## src/rtl/inflight_tag_queue_if.sv

```systemverilog
// Bundle between the issue/writeback control and the in-flight tag queue.
// The queue side uses the slave modport; the controller side uses master.
interface inflight_tag_queue_if #(
   parameter int unsigned WIDTH = 5,
   parameter int unsigned DEPTH = 4
);
   localparam int unsigned CntW = $clog2(DEPTH + 1);

   logic                              i_flush;
   logic                              i_alloc_valid;
   logic [WIDTH-1:0]                  i_alloc_tag;
   logic                              o_alloc_ready;
   logic                              i_retire;
   logic [0:DEPTH-1][WIDTH-1:0]       o_tags;
   logic [CntW-1:0]                   o_count;
   logic                              o_empty;
   logic [WIDTH-1:0]                  o_head_tag;

   modport master (
      output i_flush, i_alloc_valid, i_alloc_tag, i_retire,
      input  o_alloc_ready, o_tags, o_count, o_empty, o_head_tag
   );

   modport slave (
      input  i_flush, i_alloc_valid, i_alloc_tag, i_retire,
      output o_alloc_ready, o_tags, o_count, o_empty, o_head_tag
   );
endinterface

```

## src/rtl/inflight_tag_queue.sv

```systemverilog
// In-order queue of destination tags in flight between issue and writeback.
// Every physical slot is exposed for a valid-less N-way hazard matcher.
module inflight_tag_queue #(
   parameter int unsigned     WIDTH      = 5,
   parameter int unsigned     DEPTH      = 4,
   parameter logic [WIDTH-1:0] NULL_VALUE = '0
) (
   input  logic                  i_clk,
   input  logic                  i_rst_n,
   inflight_tag_queue_if.slave   io_bus
);
   localparam int unsigned CntW = $clog2(DEPTH + 1);
   localparam int unsigned PtrW = $clog2(DEPTH);

   logic [PtrW-1:0]  r_head;
   logic [PtrW-1:0]  r_tail;
   logic [CntW-1:0]  r_count;
   logic [DEPTH-1:0] r_valid;
   logic [WIDTH-1:0] r_tag [DEPTH];

   logic w_ready;
   logic w_alloc;
   logic w_retire;

   // Explicit wrap so non-power-of-two depths work.
   function automatic logic [PtrW-1:0] ptr_inc(input logic [PtrW-1:0] p);
      return (p == PtrW'(DEPTH - 1)) ? '0 : p + PtrW'(1);
   endfunction

   always_comb begin
      w_ready  = (r_count != CntW'(DEPTH));
      w_alloc  = io_bus.i_alloc_valid && w_ready;
      w_retire = io_bus.i_retire && (r_count != '0);
   end

   always_ff @(posedge i_clk) begin
      if (!i_rst_n || io_bus.i_flush) begin
         r_head  <= '0;
         r_tail  <= '0;
         r_count <= '0;
         r_valid <= '0;
      end else begin
         if (w_alloc) begin
            r_tag[r_tail]   <= io_bus.i_alloc_tag;
            r_valid[r_tail] <= 1'b1;
            r_tail          <= ptr_inc(r_tail);
         end
         if (w_retire) begin
            r_valid[r_head] <= 1'b0;
            r_head          <= ptr_inc(r_head);
         end
         case ({w_alloc, w_retire})
            2'b10:   r_count <= r_count + CntW'(1);
            2'b01:   r_count <= r_count - CntW'(1);
            default: r_count <= r_count;
         endcase
      end
   end

   // Empty slots read as NULL_VALUE so the matcher never sees a stale hit.
   always_comb begin
      for (int i = 0; i < DEPTH; i++) begin
         io_bus.o_tags[i] = r_valid[i] ? r_tag[i] : NULL_VALUE;
      end
      io_bus.o_head_tag    = r_valid[r_head] ? r_tag[r_head] : NULL_VALUE;
      io_bus.o_count       = r_count;
      io_bus.o_empty       = (r_count == '0);
      io_bus.o_alloc_ready = w_ready;
   end
endmodule

```

## src/flat_wrapper.sv

```systemverilog
// flat-port wrapper written by rule: the top's interface ports become plain ports
module inflight_tag_queue_flat 
#(
   parameter int unsigned     WIDTH      = 5,
   parameter int unsigned     DEPTH      = 4,
   parameter logic [WIDTH-1:0] NULL_VALUE = '0
)
  (i_clk, i_rst_n, io_bus_i_flush, io_bus_i_alloc_valid, io_bus_i_alloc_tag, io_bus_i_retire, io_bus_o_alloc_ready, io_bus_o_tags, io_bus_o_count, io_bus_o_empty, io_bus_o_head_tag);
  inflight_tag_queue_if #(.WIDTH(WIDTH), .DEPTH(DEPTH)) io_bus_i ();
  input  logic i_clk;
  input  logic i_rst_n;
  input wire logic [$bits(io_bus_i.i_flush)-1:0] io_bus_i_flush;
  input wire logic [$bits(io_bus_i.i_alloc_valid)-1:0] io_bus_i_alloc_valid;
  input wire logic [$bits(io_bus_i.i_alloc_tag)-1:0] io_bus_i_alloc_tag;
  input wire logic [$bits(io_bus_i.i_retire)-1:0] io_bus_i_retire;
  output wire logic [$bits(io_bus_i.o_alloc_ready)-1:0] io_bus_o_alloc_ready;
  output wire logic [$bits(io_bus_i.o_tags)-1:0] io_bus_o_tags;
  output wire logic [$bits(io_bus_i.o_count)-1:0] io_bus_o_count;
  output wire logic [$bits(io_bus_i.o_empty)-1:0] io_bus_o_empty;
  output wire logic [$bits(io_bus_i.o_head_tag)-1:0] io_bus_o_head_tag;
  assign io_bus_i.i_flush = io_bus_i_flush;
  assign io_bus_i.i_alloc_valid = io_bus_i_alloc_valid;
  assign io_bus_i.i_alloc_tag = io_bus_i_alloc_tag;
  assign io_bus_i.i_retire = io_bus_i_retire;
  assign io_bus_o_alloc_ready = io_bus_i.o_alloc_ready;
  assign io_bus_o_tags = io_bus_i.o_tags;
  assign io_bus_o_count = io_bus_i.o_count;
  assign io_bus_o_empty = io_bus_i.o_empty;
  assign io_bus_o_head_tag = io_bus_i.o_head_tag;
  inflight_tag_queue #(.WIDTH(WIDTH), .DEPTH(DEPTH), .NULL_VALUE(NULL_VALUE)) u_core (.i_clk(i_clk), .i_rst_n(i_rst_n), .io_bus(io_bus_i));
endmodule
```

## config.mk

```make
export PLATFORM = asap7
export DESIGN_NAME = inflight_tag_queue_flat
export DESIGN_NICKNAME = d
export VERILOG_FILES = /design/src/rtl/inflight_tag_queue_if.sv /design/src/rtl/inflight_tag_queue.sv /design/src/flat_wrapper.sv
export SDC_FILE = /design/constraint.sdc
export NUM_CORES = 1
export LEC_CHECK = 0
export BUFFER_PORTS_ARGS = -buffer_cell BUFx2_ASAP7_75t_R
export CAP_MARGIN = 20
export CORE_UTILIZATION = 50
export CORNER = BC
export CTS_CLUSTER_DIAMETER = 20
export DETAILED_ROUTE_END_ITERATION = 6
export PLACE_DENSITY = 0.82
export SYNTH_ARGS = -nofsm -noshare
export SYNTH_HDL_FRONTEND = slang
export SYNTH_SLANG_ARGS = --single-unit
```

## constraint.sdc

```tcl
# times in ps, capacitances in fF
create_clock -name i_clk -period 170 [get_ports i_clk]
set_clock_uncertainty 15 [all_clocks]
set_input_delay 51 -clock i_clk [delete_from_list [all_inputs] [get_ports i_clk]]
set_output_delay 51 -clock i_clk [all_outputs]
set_load 2 [all_outputs]
```

## asap7_excerpts/config.mk

```make
# Some lines of asap7/config.mk
# The design's config.mk overrides what is set with ?=.
export DONT_USE_CELLS          = *x1p*_ASAP7* *xp*_ASAP7*
export DONT_USE_CELLS          += SDF* ICG*
export IO_PLACER_H             ?= M4
export IO_PLACER_V             ?= M5
export PLACE_DENSITY ?= 0.60
export MIN_ROUTING_LAYER       ?= M2
export MIN_CLK_ROUTING_LAYER   ?= M4
export MAX_ROUTING_LAYER       ?= M7
```

## asap7_excerpts/tech.lef

```lef
# Some lines of asap7/lef/asap7_tech_1x_201209.lef
LAYER M2
  TYPE ROUTING ;
  DIRECTION HORIZONTAL ;
  WIDTH 0.018 ;
  PITCH 0.045 0.036 ;
END M2
LAYER M3
  TYPE ROUTING ;
  DIRECTION VERTICAL ;
  PITCH 0.036 ;
  WIDTH 0.018 ;
END M3
LAYER M4
  TYPE ROUTING ;
  DIRECTION HORIZONTAL ;
  PITCH 0.048 ;
  WIDTH 0.024 ;
END M4
LAYER M5
  TYPE ROUTING ;
  DIRECTION VERTICAL ;
  PITCH 0.048 ;
  WIDTH 0.024 ;
END M5
LAYER M6
  TYPE ROUTING ;
  DIRECTION HORIZONTAL ;
  PITCH 0.064 ;
  WIDTH 0.032 ;
END M6
LAYER M7
  TYPE ROUTING ;
  DIRECTION VERTICAL ;
  PITCH 0.064 ;
  WIDTH 0.032 ;
  TYPE ROUTING ;
  DIRECTION VERTICAL ;
END M7
# Some lines of asap7/lef/asap7sc7p5t_28_R_1x_220121a.lef
SITE asap7sc7p5t
  CLASS CORE ;
  SIZE 0.054 BY 0.270 ;
END asap7sc7p5t
```

## asap7_excerpts/setRC.tcl

```tcl
# Some lines of asap7/setRC.tcl
# Resistance in kohm and capacitance in fF, per um of wire. Final timing uses extracted values instead.
set_layer_rc -layer M2 -resistance 4.62311E-02 -capacitance 1.84542E-01
set_layer_rc -layer M3 -resistance 3.63251E-02 -capacitance 1.53955E-01
set_layer_rc -layer M4 -resistance 2.03083E-02 -capacitance 1.89434E-01
set_layer_rc -layer M5 -resistance 1.93005E-02 -capacitance 1.71593E-01
set_layer_rc -layer M6 -resistance 1.18619E-02 -capacitance 1.76146E-01
set_layer_rc -layer M7 -resistance 1.25311E-02 -capacitance 1.47030E-01
set_wire_rc -signal -resistance 3.23151E-02 -capacitance 1.73323E-01
set_wire_rc -clock -resistance 5.13971E-02 -capacitance 1.44549E-01
```

## asap7_excerpts/cells.lib

```liberty
/* Parts of the Liberty data used for synthesis and timing (excerpt, values as in the source).
   Cells: for some kinds of gate, the type with the most instances after synthesis of run 1. Some
   cells of the worst setup path after layout of run 1 are included. Some of that path's arcs have
   their delay table, with only the index points near the path's slews and loads. Where several
   tables fit an arc's edges, the slowest sets its delay; tables that set no delay on this path are
   left out. All files have the units and conditions of the first. Everything else is left out. */
/* asap7/lib/NLDM/asap7sc7p5t_AO_RVT_FF_nldm_211120.lib.gz */
library (asap7sc7p5t_AO_RVT_FF_nldm_211120) {
  delay_model : table_lookup;
  capacitive_load_unit (1,ff);
  leakage_power_unit : "1pW";
  time_unit : "1ps";
  voltage_unit : "1V";
  nom_temperature : 0;
  nom_voltage : 0.77;
  operating_conditions (PVT_0P77V_0C) {
    process : 1;
    temperature : 0;
    voltage : 0.77;
  }
  lu_table_template (delay_template_7x7_x1) {
    variable_1 : input_net_transition;
    variable_2 : total_output_net_capacitance;
  }
  cell (AO21x2_ASAP7_75t_R) {
    area : 0.10206;
    pin (Y) {
      direction : output;
      function : "(A1 * A2) + (B)";
      timing () {
        related_pin : "B";
        timing_sense : positive_unate;
        timing_type : combinational;
        when : "(!A1 * A2)";
        cell_fall (delay_template_7x7_x1) {
          index_1 ("5, 10");
          index_2 ("2.88, 5.76");
          values ( \
            "20.662, 24.7912", \
            "21.7976, 25.9234" \
          );
        }
      }
    }
    pin (A1) {
      direction : input;
      capacitance : 0.619635;
      rise_capacitance : 0.619635;
      fall_capacitance : 0.612907;
    }
    pin (A2) {
      direction : input;
      capacitance : 0.635558;
      rise_capacitance : 0.635482;
      fall_capacitance : 0.635558;
    }
    pin (B) {
      direction : input;
      capacitance : 0.635811;
      rise_capacitance : 0.628616;
      fall_capacitance : 0.635811;
    }
  }
}
/* asap7/lib/NLDM/asap7sc7p5t_INVBUF_RVT_FF_nldm_220122.lib.gz */
library (asap7sc7p5t_INVBUF_RVT_FF_nldm_211120) {
  lu_table_template (delay_template_7x7_x1) {
    variable_1 : input_net_transition;
    variable_2 : total_output_net_capacitance;
  }
  cell (BUFx3_ASAP7_75t_R) {
    area : 0.08748;
    pin (Y) {
      direction : output;
      function : "A";
      timing () {
        related_pin : "A";
        timing_sense : positive_unate;
        timing_type : combinational;
        cell_fall (delay_template_7x7_x1) {
          index_1 ("5, 10");
          index_2 ("1.44, 2.88");
          values ( \
            "12.1753, 13.7857", \
            "13.7892, 15.4008" \
          );
        }
      }
    }
    pin (A) {
      direction : input;
      capacitance : 0.693513;
      rise_capacitance : 0.693366;
      fall_capacitance : 0.693513;
    }
  }
  cell (INVx1_ASAP7_75t_R) {
    area : 0.04374;
    leakage_power () {
      value : 32.6162;
    }
    pin (Y) {
      direction : output;
      function : "!A";
    }
    pin (A) {
      direction : input;
      capacitance : 0.683716;
      rise_capacitance : 0.683678;
      fall_capacitance : 0.683716;
    }
  }
}
/* asap7/lib/NLDM/asap7sc7p5t_OA_RVT_FF_nldm_211120.lib.gz */
library (asap7sc7p5t_OA_RVT_FF_nldm_211120) {
  lu_table_template (delay_template_7x7_x1) {
    variable_1 : input_net_transition;
    variable_2 : total_output_net_capacitance;
  }
  cell (OA211x2_ASAP7_75t_R) {
    area : 0.11664;
    pin (Y) {
      direction : output;
      function : "(A1 * B * C) + (A2 * B * C)";
      timing () {
        related_pin : "B";
        timing_sense : positive_unate;
        timing_type : combinational;
        when : "(A1 * A2 * C)";
        cell_fall (delay_template_7x7_x1) {
          index_1 ("5, 10");
          index_2 ("1.44, 2.88");
          values ( \
            "25.5709, 28.4498", \
            "27.1545, 30.0301" \
          );
        }
      }
    }
    pin (A1) {
      direction : input;
      capacitance : 0.541166;
      rise_capacitance : 0.536639;
      fall_capacitance : 0.541166;
    }
    pin (A2) {
      direction : input;
      capacitance : 0.570419;
      rise_capacitance : 0.570067;
      fall_capacitance : 0.570419;
    }
    pin (B) {
      direction : input;
      capacitance : 0.437017;
      rise_capacitance : 0.437017;
      fall_capacitance : 0.430291;
    }
    pin (C) {
      direction : input;
      capacitance : 0.447261;
      rise_capacitance : 0.447261;
      fall_capacitance : 0.439142;
    }
  }
}
/* asap7/lib/NLDM/asap7sc7p5t_SIMPLE_RVT_FF_nldm_211120.lib.gz */
library (asap7sc7p5t_SIMPLE_RVT_FF_nldm_250407) {
  cell (NOR2x1_ASAP7_75t_R) {
    area : 0.08748;
    cell_leakage_power : 45.8729;
    leakage_power () {
      value : 45.8729;
    }
    pin (Y) {
      direction : output;
      function : "(!A * !B)";
    }
    pin (A) {
      direction : input;
      capacitance : 1.08944;
      rise_capacitance : 1.05275;
      fall_capacitance : 1.08944;
    }
    pin (B) {
      direction : input;
      capacitance : 1.10419;
      rise_capacitance : 1.10419;
      fall_capacitance : 1.10223;
    }
  }
}
/* asap7/lib/NLDM/asap7sc7p5t_SEQ_RVT_FF_nldm_220123.lib */
library (asap7sc7p5t_SEQ_RVT_FF_nldm_220123) {
  lu_table_template (delay_template_7x7) {
    variable_1 : input_net_transition;
    variable_2 : total_output_net_capacitance;
  }
  cell (DFFHQNx1_ASAP7_75t_R) {
    area : 0.2916;
    leakage_power () {
      value : 150.698;
    }
    pin (QN) {
      direction : output;
      function : "IQN";
      timing () {
        related_pin : "CLK";
        timing_sense : non_unate;
        timing_type : rising_edge;
        cell_rise (delay_template_7x7) {
          index_1 ("20, 40, 80");
          index_2 ("2.88, 5.76");
          values ( \
            "46.6707, 55.7888", \
            "50.3807, 59.4977", \
            "55.2055, 64.3239" \
          );
        }
      }
    }
    pin (CLK) {
      direction : input;
      capacitance : 0.52201;
      rise_capacitance : 0.517449;
      fall_capacitance : 0.52201;
    }
    pin (D) {
      direction : input;
      capacitance : 0.62135;
      rise_capacitance : 0.62135;
      fall_capacitance : 0.619256;
    }
    ff (IQN,IQNN) {
      clocked_on : "CLK";
      next_state : "!D";
    }
  }
}
```

# Yosys cells after proc, flatten, opt, wreduce, memory -nomap -nowiden
# Memories as Yosys holds them, arrays and structs flattened. A register that Yosys moved wholly into a read port is not among the register bits.
# Index checks and enable logic that the tools add are counted.
[op_classes]
n_addsub = 4
reduce_logical = 9
magnitude_cmp = 4
mux = 22
n_eq_ne = 5
n_bitwise = 3
[op_table]
columns = ["op", "n"]
rows = [
  ["5-bit two-way mux", 5],
  ["4-bit two-way mux", 3],
  ["2-bit two-way mux", 4],
  ["2-bit equality test (second input constant)", 3],
  ["2-bit by 3-bit less-than comparator with 1-bit output (second input constant)", 2],
  ["1-bit two-way mux", 6],
  ["3-bit one-hot mux with 2 select lines", 1],
  ["2-bit by 1-bit adder with 2-bit output (second input constant)", 2],
  ["4-bit AND", 1],
  ["1-bit demux with 2-bit select", 2],
  ["2-bit by 1-bit greater-or-equal comparator with 1-bit output (second input constant)", 2],
  ["1-bit logical AND", 4],
  ["4-bit NOT", 1],
  ["4-bit bitwise OR", 1],
  ["3-bit by 1-bit adder with 3-bit output (second input constant)", 1],
  ["3-bit zero test", 1],
  ["3-bit inequality test (second input constant)", 1],
  ["3-bit nonzero test", 1],
  ["3-bit by 1-bit subtractor with 3-bit output (second input constant)", 1],
  ["1-bit binary-select mux with 2-bit select", 1],
  ["2-bit by 1-bit equality test with 1-bit output (second input constant)", 1],
  ["2-bit nonzero test", 1],
  ["1-bit zero test", 1],
  ["1-bit logical OR", 1],
]
[totals]
memories = 1
ram_bits = 20
wordCells = 52
input_bits = 10
output_inout_bits = 30
ff_bits = 11
[memory_table]
columns = ["memory", "words", "width", "rd", "rd_clocked_by_memory_dff", "write_ports", "line", "rtl"]
rows = [
  ["u_core.r_tag", 4, 5, 5, 1, 1, "inflight_tag_queue.sv:19", "logic [WIDTH-1:0] r_tag [DEPTH];"],
]

# Logic depth before layout (Yosys ltp)
# Gate-level depths: netlist of run 1.
[depth]
word_depth = 9
mapped_depth = 6
mapped_depth_nobuf = 4

# Worst setup path after synthesis of run 1
# No wires, ideal clock.
[synth_timing]
kind = "reg-to-output"
from = "reg u_core.r_head[1]"
to = "out io_bus_o_head_tag[0]"
path_slack_ps = -23.0
arrival_ps = 127.0
stages_incl_launch_ff = 5
path_buffers = 0
required_time_ps = 104.0
cell_sequence = "DFFHQNx1 INVx1 OA211x2 AO21x1 OA21x2"
[synth_between]
elab_chain_cells = 3
[synth_lines]
columns = ["element", "line", "rtl"]
rows = [
  ["from (decl)", "inflight_tag_queue.sv:15", "logic [PtrW-1:0] r_head;"],
  ["from (signal assigned)", "inflight_tag_queue.sv:50", "r_head <= ptr_inc(r_head);"],
  ["1-bit binary-select mux with 2-bit select", "inflight_tag_queue.sv:65", "io_bus.o_head_tag = r_valid[r_head] ? r_tag[r_head] : NULL_VALUE;"],
  ["1-bit two-way mux (not written as such)", "inflight_tag_queue.sv:65", ""],
  ["5-bit two-way mux", "inflight_tag_queue.sv:65", ""],
  ["to (decl)", "flat_wrapper.sv:20", "output wire logic [$bits(io_bus_i.o_head_tag)-1:0] io_bus_o_head_tag;"],
]
# No other way between the ends. The select of a mux whose other input is x is not followed.

# Worst setup path after layout of run 1
[layout_timing]
from = "reg u_core.r_head[0]"
to = "out io_bus_o_head_tag[1]"
# The elaborated chain is that of the path after synthesis.

# Use of the excerpt's cells after synthesis of run 1
[synth_cell_usage]
columns = ["cell_type", "n", "total_area_um2"]
rows = [
  ["DFFHQNx1", 33, 9.623],
  ["INVx1", 33, 1.443],
  ["NOR2x1", 22, 1.925],
  ["OA211x2", 16, 1.866],
  ["AO21x2", 11, 1.123],
  ["types not in the excerpt (21)", 103, 10.235],
  ["total", 218, 26.215],
]

# Cell delays on the worst setup path of the routed design of run 1
# With extracted wires. A load is pins plus wire; the timer also models wire resistance, so a delay can differ from the table's value at that load.
[layout_launch]
kind = "reg-to-output"
launch_clk_at_ps = 36.6
[layout_path_arcs]
columns = ["cell_type", "arc", "edges", "wire_delay_in_ps", "input_slew_ps", "fanout", "load_cap_fF", "arc_delay_ps", "t_out_ps"]
rows = [
  ["DFFHQNx1", "CLK->QN", "rise->rise", 0.0, 21.4, 4, 3.72, 49.5, 86.1],
  ["NAND2x1", "A->Y", "rise->fall", 0.2, 31.3, 1, 0.51, 7.7, 94.0],
  ["OA211x2", "B->Y", "fall->fall", 0.0, 8.4, 1, 0.68, 25.1, 119.2],
  ["AO21x2", "B->Y", "fall->fall", 0.0, 9.2, 5, 4.00, 22.9, 142.1],
  ["OA21x2", "B->Y", "fall->fall", 0.6, 15.3, 1, 0.87, 14.9, 157.7],
  ["BUFx3", "A->Y", "fall->fall", 0.1, 6.6, 1, 2.28, 13.5, 171.3],
]
[layout_capture]
arrival_ps = 171.5
required_time_ps = 104.0
path_slack_ps = -67.5

==> out/metrics.yaml, run 1 <==
cts:
  cts.clk_slew.worst_paths_ps: 24
  cts_buffers: 5
  cts-root-buf: "BUFx2"
  h-tree-depth: 2
  clk_latency_ps: 37
  cts_tree: "built"
  clock-sinks: 33
  cts_buffer_depth: 2
placed_design:
  place.gp.congestion: 0.532
  place_area_um2: 33.0
  dp.final_hpwl_um: 411
  port_buffers: 39
worst_setup_path:
  worst_setup_path_start_kind: "flip-flop"
  endpoint_kind: "output port"
  cp.required_ps: 104
  crit_start: "u_core.r_head[0]"
  worstSetupPathType: "reg -> out"
  critPathMaxFanout: 5
  critPathArrivalTime_ps: 172
  r2r_start: "u_core.io_bus.o_count[1]"
power_and_ir_drop:
  ir_drop_mv: 4.79
  fin_total_pwr_mw: 0.718
  p_leak_nw: 29.2
  power.density_mw_per_mm2: 19200
detailed_routing:
  dr.pass1.iters: 4
  final_antenna_net_count: 0
  wl_per_cell_um: 1.52
  viasPerCell: 5.91
  m4WireLength_um: 59
  drt-m2-wl_um: 204
  wirelength_um: 552
  vias: 2141
  first_iter_violations: 43
  drc: 0
  dr_wl_m3_um: 274
hold_path:
  hp-class: "in -> reg"
  min_from: "io_bus_i_alloc_tag[4]"
die:
  rows: 26
  die_y_um: 9.24
  core_um2: 50.4
  start_util_pct: 52.0
  die_width_um: 9.24
  dieArea_um2: 85.4
  ios: 40
run_status:
  status: "finished, violations left"
  violations: "negative setup slack"
layout:
  drive_gt1_share_pct: 55.8
  fin_nets: 319
  nFillCells: 245
  final_cell_mix: "BUFx3 (67), INVx1 (30), DFFHQNx1 (30), BUFx6f (22), AND3x1 (20)"
  layout_commonest_cell: "BUFx3"
  finish.instance_area_um2: 37.3
  num_antenna_cells: 0
  area_growth_syn_to_layout_pct: 42.4
grt:
  grt_max_degree: 21
  grt_overflow: 0
  grt_pass1_wl_um: 890
  grt_pass1_vias: 2044
  track_usage_pct: 8.08
sta:
  hold_viol: 0
  tightest_slew_ps: 40.5
  worst_slack_ps: -67.5
  finalCritPeriodShare_pct: 140
  relSlewSlack_pct: 87.4
  setup_viol: 50
  fmax_mhz: 4210
  min_period_ps: 238
  rsz0062_at_grt: "true"
  slew_viol_final: 0
synthesis:
  ys_seq_elements: 33
  yosysWarningCount: 1
  synth_cell_types: 26
  synth.avg_cell_area_um2: 0.120
  syn-instance-count: 218
  synth_area_um2: 26.2
  synth_nets: 228
  ys_seq_area_share_pct: 36.7
flow_run:
  maxCapViolations: 0
-- kinds of logic after synthesis --
kind of cell | Yosys count | share of synthesized area (%)
XOR/XNOR | 2 | 1.22
flip-flops | 33 | 36.7
AND/OR/NAND/NOR | 71 | 24.5
buffers and inverters | 49 | 12.2
AO/OA/AOI/OAI | 63 | 25.4
-- Yosys cell counts --
cell type | instances | area (µm²)
AOI22x1 | 1 | 0.146
DFFHQNx1 | 33 | 9.62
OR3x1 | 4 | 0.350
AND3x2 | 2 | 0.204
NOR2x1 | 22 | 1.92
XNOR2x2 | 1 | 0.160
OR3x2 | 1 | 0.102
BUFx5 | 1 | 0.117
NAND2x1 | 14 | 1.22
NAND2x2 | 3 | 0.437
AND3x1 | 20 | 1.75
AO21x2 | 11 | 1.12
BUFx12f | 1 | 0.262
BUFx6f | 4 | 0.583
OA21x2 | 9 | 0.919
AOI21x1 | 9 | 1.05
OR2x2 | 2 | 0.175
INVx4 | 1 | 0.0875
OA211x2 | 16 | 1.87
XOR2x2 | 1 | 0.160
AO21x1 | 15 | 1.31
OAI21x1 | 2 | 0.233
INVx1 | 33 | 1.44
BUFx4f | 1 | 0.117
BUFx2 | 8 | 0.583
AND2x2 | 3 | 0.262
-- cell type report --
| cell class | count | area [µm²] | area share (%) |
|---|---|---|---|
| repair buffers | 98 | 9.72 | 26.1 |
| flip-flops and latches | 33 | 9.67 | 25.9 |
| clock buffers | 7 | 0.554 | 1.48 |
| clock inverters | 1 | 0.0729 | 0.195 |
| inverters | 34 | 1.63 | 4.38 |
| multi-input cells | 137 | 14.2 | 37.9 |
| well taps | 52 | 1.52 | 4.06 |
-- worst paths after layout --
kind                          endpoint  depth (start not counted)  slack [ps]
setup / recovery  io_bus_o_head_tag[1]                          5         -68
hold / removal      u_core.r_tag[2][4]                          2          14
setup reg to reg      u_core.r_head[1]                          7         -17
hold reg to reg     u_core.r_tag[3][4]                          2          36
-- state kept, by name, summed over array words and instances (netlist names), named ones only --
signal and flops:
u_core.r_valid 4, u_core.r_tail 2, u_core.r_tag 20, u_core.r_head 2
u_core.io_bus.o_count 3
-- repair_timing --
item                                    in CTS  in global routing
resized for setup                           58                 10
pin swaps                                   15                  5
endpoints found under the hold margin        0                  0
gates cloned                                 0                  1
endpoints found under the setup margin      34                 57
hold buffers                                 0                  0
setup buffers                               10                  9
-- stage by stage --
| step | setup slack [ps] | utilization, % | instances | TNS (ps) | hold slack [ps] |
|---|---|---|---|---|---|
| 5_1_grt | -72.1 | 74.0 | 362 | -1347 | 12.9 |
| 3_5_place_dp | -27.9 | 65.4 | 336 | -374 | 35.4 |
| 3_3_place_gp | -25.7 | 65.4 | 336 | -335 | 35.2 |
| 4_1_cts | -68.3 | 71.3 | 353 | -1000 | 13.2 |
| 6_report | -67.5 | 74.0 | 362 | -1121 | 14.2 |
| 2_1_floorplan | -18.9 | - | 218 | -114 | 30.5 |
-- layer usage --
layer	part of all wire (%)	global-route usage (%)	up-vias
M3	50	16.7	134
M1	-	-	896
M6	0	0	0
M5	2.5	2.61	0
M7	0	0	-
M4	11	2.97	18
M2	37	16.8	1093
-- report_power, final --
| part | leakage, nW | total, mW | internal, mW | switching (mW) |
|---|---|---|---|---|
| Sequential | 5.32 | 0.352 | 0.333 | 0.0194 |
| Combinational | 23.5 | 0.201 | 0.119 | 0.0815 |
| Clock | 0.397 | 0.165 | 0.0643 | 0.101 |
-- worst max-delay path, cell delays in order (launching register included) --
cell	delay (ps)
DFFHQNx1	50
NAND2x1	8
OA211x2	25
AO21x2	23
OA21x2	15
BUFx3	14
Power figures use the tool's default switching activity.
==> run 2, diff against run 1 <==
Settings changed: SETUP_SLACK_MARGIN set to 10.0.
==> out/metrics.yaml, run 2 (synthesized netlist as in run 1, its figures left out) <==
run_status:
  status: "finished, violations left"  # unchanged
  violations: "negative setup slack"  # unchanged
sta:
  fmax_mhz: 4180  # was 4210 MHz
  worst_slack_ps: -69.3  # was -67.5 ps
  setup_viol: 59  # was 50
  finalCritPeriodShare_pct: 141  # was 140%
  min_period_ps: 239  # was 238 ps
  hold_viol: 0  # unchanged
  slew_viol_final: 0  # unchanged
  relSlewSlack_pct: 84.4  # was 87.4%
  tightest_slew_ps: 50.0  # was 40.5 ps
  rsz0062_at_grt: "true"  # unchanged
die:
  die_width_um: 9.24  # unchanged
  dieArea_um2: 85.4  # unchanged
  rows: 26  # unchanged
  die_y_um: 9.24  # unchanged
  ios: 40  # unchanged
  core_um2: 50.4  # unchanged
  start_util_pct: 52.0  # unchanged
detailed_routing:
  viasPerCell: 6.07  # was 5.91
  vias: 2241  # was 2,141
  dr.pass1.iters: 3  # was 4
  wl_per_cell_um: 1.62  # was 1.52 µm
  first_iter_violations: 26  # was 43
  wirelength_um: 596  # was 552 µm
  final_antenna_net_count: 0  # unchanged
  drc: 0  # unchanged
layout:
  finalNonFillerCells: 369  # was 362
  largest_reg_flops: 20  # unchanged
  layout_commonest_cell: "BUFx3"  # unchanged
  num_antenna_cells: 0  # unchanged
  area_growth_syn_to_layout_pct: 44.7  # was 42.4%
  drive_gt1_share_pct: 57.7  # was 55.8%
  nFillCells: 257  # was 245
  fin_nets: 326  # was 319
  finish.instance_area_um2: 37.9  # was 37.3 µm²
  final_cell_mix: "BUFx3 (77), DFFHQNx1 (31), INVx1 (30), BUFx6f (20), AND3x1 (19)"  # was BUFx3 (67), INVx1 (30), DFFHQNx1 (30), BUFx6f (22), AND3x1 (20)
  top_register: "u_core.r_tag"  # unchanged
  utilization_pct: 75.2  # was 74.0%
grt:
  grt_pass1_vias: 2068  # was 2,044
  track_usage_pct: 8.38  # was 8.08%
  grt_pass1_wl_um: 908  # was 890 µm
  grt_overflow: 0  # unchanged
  grt_max_degree: 21  # unchanged
worst_setup_path:
  cp.required_ps: 104  # about the same
  worstRegToRegCells: 7  # unchanged
  r2r_end: "u_core.r_tail[1]"  # was u_core.r_head[1]
  critPathArrivalTime_ps: 173  # was 172 ps
  worst_setup_path_start_kind: "flip-flop"  # unchanged
  cp.buffers_inverters: 1  # unchanged
  regToRegSetupSlack_ps: -19  # was -17 ps
  crit_path_top_delay_cell: "DFFHQNx1"  # unchanged
  critPathMaxFanout: 5  # unchanged
  endpoint_kind: "output port"  # unchanged
  crit_chain: "NAND2x1, OA211x2, AO21x2, OA21x2, BUFx3"  # unchanged
  r2r_start: "u_core.io_bus.o_count[0]"  # was u_core.io_bus.o_count[1]
  crit_family: "compound AO/OA/AOI/OAI gates"  # unchanged
  worstSetupPathType: "reg -> out"  # unchanged
  critPathMaxStageDelay_ps: 50  # about the same
hold_path:
  holdPathStages: 2  # unchanged
  min_to: "u_core.r_tag[2][3]"  # was u_core.r_tag[2][4]
  hp-class: "in -> reg"  # unchanged
  min_from: "io_bus_i_alloc_tag[3]"  # was io_bus_i_alloc_tag[4]
placed_design:
  place_area_um2: 33.2  # was 33.0 µm²
  placed_cells: 339  # was 336
  place.gp.congestion: 0.533  # was 0.532
  dp.final_hpwl_um: 413  # was 411 µm
  port_buffers: 39  # unchanged
cts:
  cts_buffer_depth: 2  # unchanged
  clock-sinks: 33  # unchanged
  cts-root-buf: "BUFx2"  # unchanged
  hold_buffers: 0  # unchanged
  cts_buffers: 5  # unchanged
  cts_tree: "built"  # unchanged
  h-tree-depth: 2  # unchanged
  cts.clk_slew.worst_paths_ps: 22  # was 24 ps
  clk_latency_ps: 37  # about the same
flow_run:
  maxCapViolations: 0  # unchanged
power_and_ir_drop:
  power.density_mw_per_mm2: 18900  # was 19,200 mW/mm²
  fin_total_pwr_mw: 0.716  # was 0.718 mW
  p_leak_nw: 29.9  # was 29.2 nW
  ir_drop_mv: 3.83  # was 4.79 mV
-- run 2: timing repair --
action	in CTS	in global routing
gates resized for setup	61	12
endpoints found under the setup margin	50	61
cloned	1	0
setup buffers	14	10
pin swaps	24	14
-- run 2: worst register-to-register path, stage by stage (launching register included) --
cell and delay, ps:
DFFHQNx2 47, BUFx3 18, NAND2x2 10, BUFx3 14, OA211x2 28, BUFx6f 17, OR2x2 14, AND3x2 20
-- run 2: through the flow --
step / setup WS [ps] / TNS (ps) / hold WS [ps]
global placement: -25.5 / -279 / 35.4
global route: -75.4 / -1596 / 12.9
finish: -69.3 / -1307 / 14.9
floorplan: -18.3 / -118 / 30.3
CTS: -69.0 / -986 / 14.1
detailed placement: -28.4 / -304 / 35.1
-- run 2: per-layer routing --
layer | GRT usage (%) | wire [µm]
M7 | 0 | 0
M6 | 0 | 0
M5 | 2.91 | 17
M4 | 2.93 | 63
M3 | 18.0 | 313
M2 | 16.6 | 202
-- run 2: cell type report --
cell class	instances	area (µm²)	share of cell area (%)
Tap cell	52	1.52	4.00
Sequential cell	33	9.65	25.4
Clock buffer	8	0.583	1.54
Multi-Input combinational cell	136	14.2	37.5
Inverter	34	1.63	4.30
Timing Repair Buffer	106	10.3	27.2
-- run 2: worst max-delay path by stage --
stage,startpoint,end,depth (start not counted)
final,u_core.r_head[0],io_bus_o_head_tag[1],5
after global routing,u_core.r_head[0],io_bus_o_head_tag[1],5
after CTS,u_core.r_head[0],io_bus_o_head_tag[1],5
after detailed placement,u_core.r_head[0],io_bus_o_head_tag[1],5
after global placement,u_core.r_head[0],io_bus_o_head_tag[4],5
after floorplan,u_core.r_valid[2],io_bus_o_head_tag[0],5
-- run 2: power by group --
group          switching [mW]  total [mW]  internal [mW]
clock                  0.0959       0.158         0.0620
combinational          0.0844       0.206          0.122
sequential             0.0190       0.352          0.333
==> run 3, diff against run 2 <==
==> constraint.sdc (replaced) <==
# times in ps, capacitances in fF
create_clock -name i_clk -period 220 [get_ports i_clk]
set_clock_uncertainty 15 [all_clocks]
set_input_delay 66 -clock i_clk [delete_from_list [all_inputs] [get_ports i_clk]]
set_output_delay 66 -clock i_clk [all_outputs]
set_load 0.5 [all_outputs]
==> out/metrics.yaml, run 3 (synthesized netlist as in run 1, its figures left out) <==
sta:
  tightest_slew_ps: 72.8  # was 50.0 ps
  setup_viol: 5  # was 59
  min_period_ps: 251
  fmax_mhz: 3990
  setup_tns_ps: -153  # was -1307 ps
  slew_viol_final: 0  # unchanged
  finalCritPeriodShare_pct: 114
  hold_slack_ps: 29.3  # was 14.9 ps
  relSlewSlack_pct: 77.2  # was 84.4%
  rsz0062_at_grt: "true"  # unchanged
  hold_viol: 0  # unchanged
  worst_slack_ps: -30.7  # was -69.3 ps
placed_design:
  place.gp.congestion: 0.544  # was 0.533
  post-place-ws_ps: 5.38  # was -28.4 ps
  dp.final_hpwl_um: 378  # was 413 µm
  place_area_um2: 29.8  # was 33.2 µm²
  port_buffers: 39  # unchanged
  placed_cells: 303  # was 339
detailed_routing:
  first_iter_violations: 50  # was 26
  drc: 0  # unchanged
  dr.pass1.iters: 4  # was 3
  wl_per_cell_um: 1.56  # was 1.62 µm
  final_antenna_net_count: 0  # unchanged
  viasPerCell: 6.16  # was 6.07
  wirelength_um: 499  # was 596 µm
  vias: 1966  # was 2,241
worst_setup_path:
  crit_chain: "NAND2x1, OA211x2, AO21x2, OA21x2, BUFx3"  # unchanged
  crit_path_top_delay_cell: "DFFHQNx2"  # was DFFHQNx1
  endpoint_kind: "output port"  # unchanged
  critPathMaxStageDelay_ps: 51  # was 50 ps
  worst_setup_path_start_kind: "flip-flop"  # unchanged
  critPathMaxFanout: 5  # unchanged
  worstSetupPathType: "reg -> out"  # unchanged
  critPathArrivalTime_ps: 170  # was 173 ps
  cp.required_ps: 139  # was 104 ps
grt:
  track_usage_pct: 7.42  # was 8.38%
  grt_max_degree: 21  # unchanged
  grt_pass1_vias: 1747  # was 2,068
  grt_overflow: 0  # unchanged
  grt_pass1_wl_um: 804  # was 908 µm
layout:
  layout_commonest_cell: "BUFx2"  # was BUFx3
  num_antenna_cells: 0  # unchanged
  largest_reg_flops: 20  # unchanged
  finalNonFillerCells: 319  # was 369
  fin_nets: 277  # was 326
  drive_gt1_share_pct: 46.8  # was 57.7%
  utilization_pct: 63.3  # was 75.2%
  area_growth_syn_to_layout_pct: 21.7  # was 44.7%
  finish.instance_area_um2: 31.9  # was 37.9 µm²
  final_cell_mix: "BUFx2 (33), INVx1 (31), DFFHQNx1 (29), BUFx3 (26), AND3x1 (20)"  # was BUFx3 (77), DFFHQNx1 (31), INVx1 (30), BUFx6f (20), AND3x1 (19)
  top_register: "u_core.r_tag"  # unchanged
hold_path:
  hp-class: "in -> reg"  # unchanged
die:
  rows: 26  # unchanged
  start_util_pct: 52.0  # unchanged
  die_y_um: 9.24  # unchanged
  ios: 40  # unchanged
  die_width_um: 9.24  # unchanged
  dieArea_um2: 85.4  # unchanged
  core_um2: 50.4  # unchanged
cts:
  cts.clk_slew.worst_paths_ps: 22  # about the same
  clock-sinks: 33  # unchanged
  cts_buffer_depth: 2  # unchanged
  cts_tree: "built"  # unchanged
  h-tree-depth: 2  # unchanged
  cts_buffers: 5  # unchanged
  clk_latency_ps: 37  # about the same
  cts-root-buf: "BUFx2"  # unchanged
power_and_ir_drop:
  p_leak_nw: 22.0  # was 29.9 nW
  ir_drop_mv: 3.79  # was 3.83 mV
  power.density_mw_per_mm2: 15800  # was 18,900 mW/mm²
  fin_total_pwr_mw: 0.503  # was 0.716 mW
run_status:
  status: "finished, violations left"  # unchanged
  violations: "negative setup slack"  # unchanged
flow_run:
  maxCapViolations: 0  # unchanged
[run 3: cell count changes in the layout (fill, tap and decap cells not counted), sizes merged]
cell | previous run | this run
BUF | 114 | 64
[run 3: worst paths after layout]
path | from | to | slack (ps) | cells past startpoint
setup / recovery | u_core.r_head[0] | io_bus_o_head_tag[2] | -31 | 5
hold / removal | io_bus_i_alloc_tag[1] | u_core.r_tag[2][1] | 29 | 2
setup reg to reg | u_core.io_bus.o_count[1] | u_core.r_tag[3][0] | 23 | 6
hold reg to reg | u_core.r_tag[2][2] | u_core.r_tag[2][2] | 36 | 2
[run 3: critical path: cells and delay by family, from the launching register on]
family	cells	cell delay, ps
DFF	1	51
AOI/OAI and AO/OA	3	62
buffers and inverters	1	12
and+or+nand+nor	1	8
[run 3: area by class of cell]
type,instances,area (µm²)
clock buffer,7,0.554
fill,271,18.5
inverter,34,1.57
multi-input combinational,136,13.7
sequential,33,9.68
tap,52,1.52
timing repair buffer,57,4.83
[run 3: layer usage]
metal	share of wire [%]	wire, µm	track usage [%]	up-vias
M1	-	-	-	808
M2	39	196	17.8	1001
M3	46	230	12.8	132
M4	11	54	2.97	25
M5	3.6	18	2.81	0
M6	0	0	0	0
M7	0	0	0	-
[run 3: what timing repair did]
action / in CTS / in global routing
pin swaps: 3 / 1
hold buffers: 0 / 0
endpoints found under the setup margin: 9 / 24
resized for setup: 15 / 12
setup buffers: 6 / 3
endpoints found under the hold margin: 0 / 0
[run 3: report_power, final]
group / total [mW] / internal [mW] / switching [mW]
combinational: 0.0979 / 0.0579 / 0.0399
sequential: 0.285 / 0.257 / 0.0277
clock: 0.120 / 0.0473 / 0.0730
total: 0.503 / 0.363 / 0.141
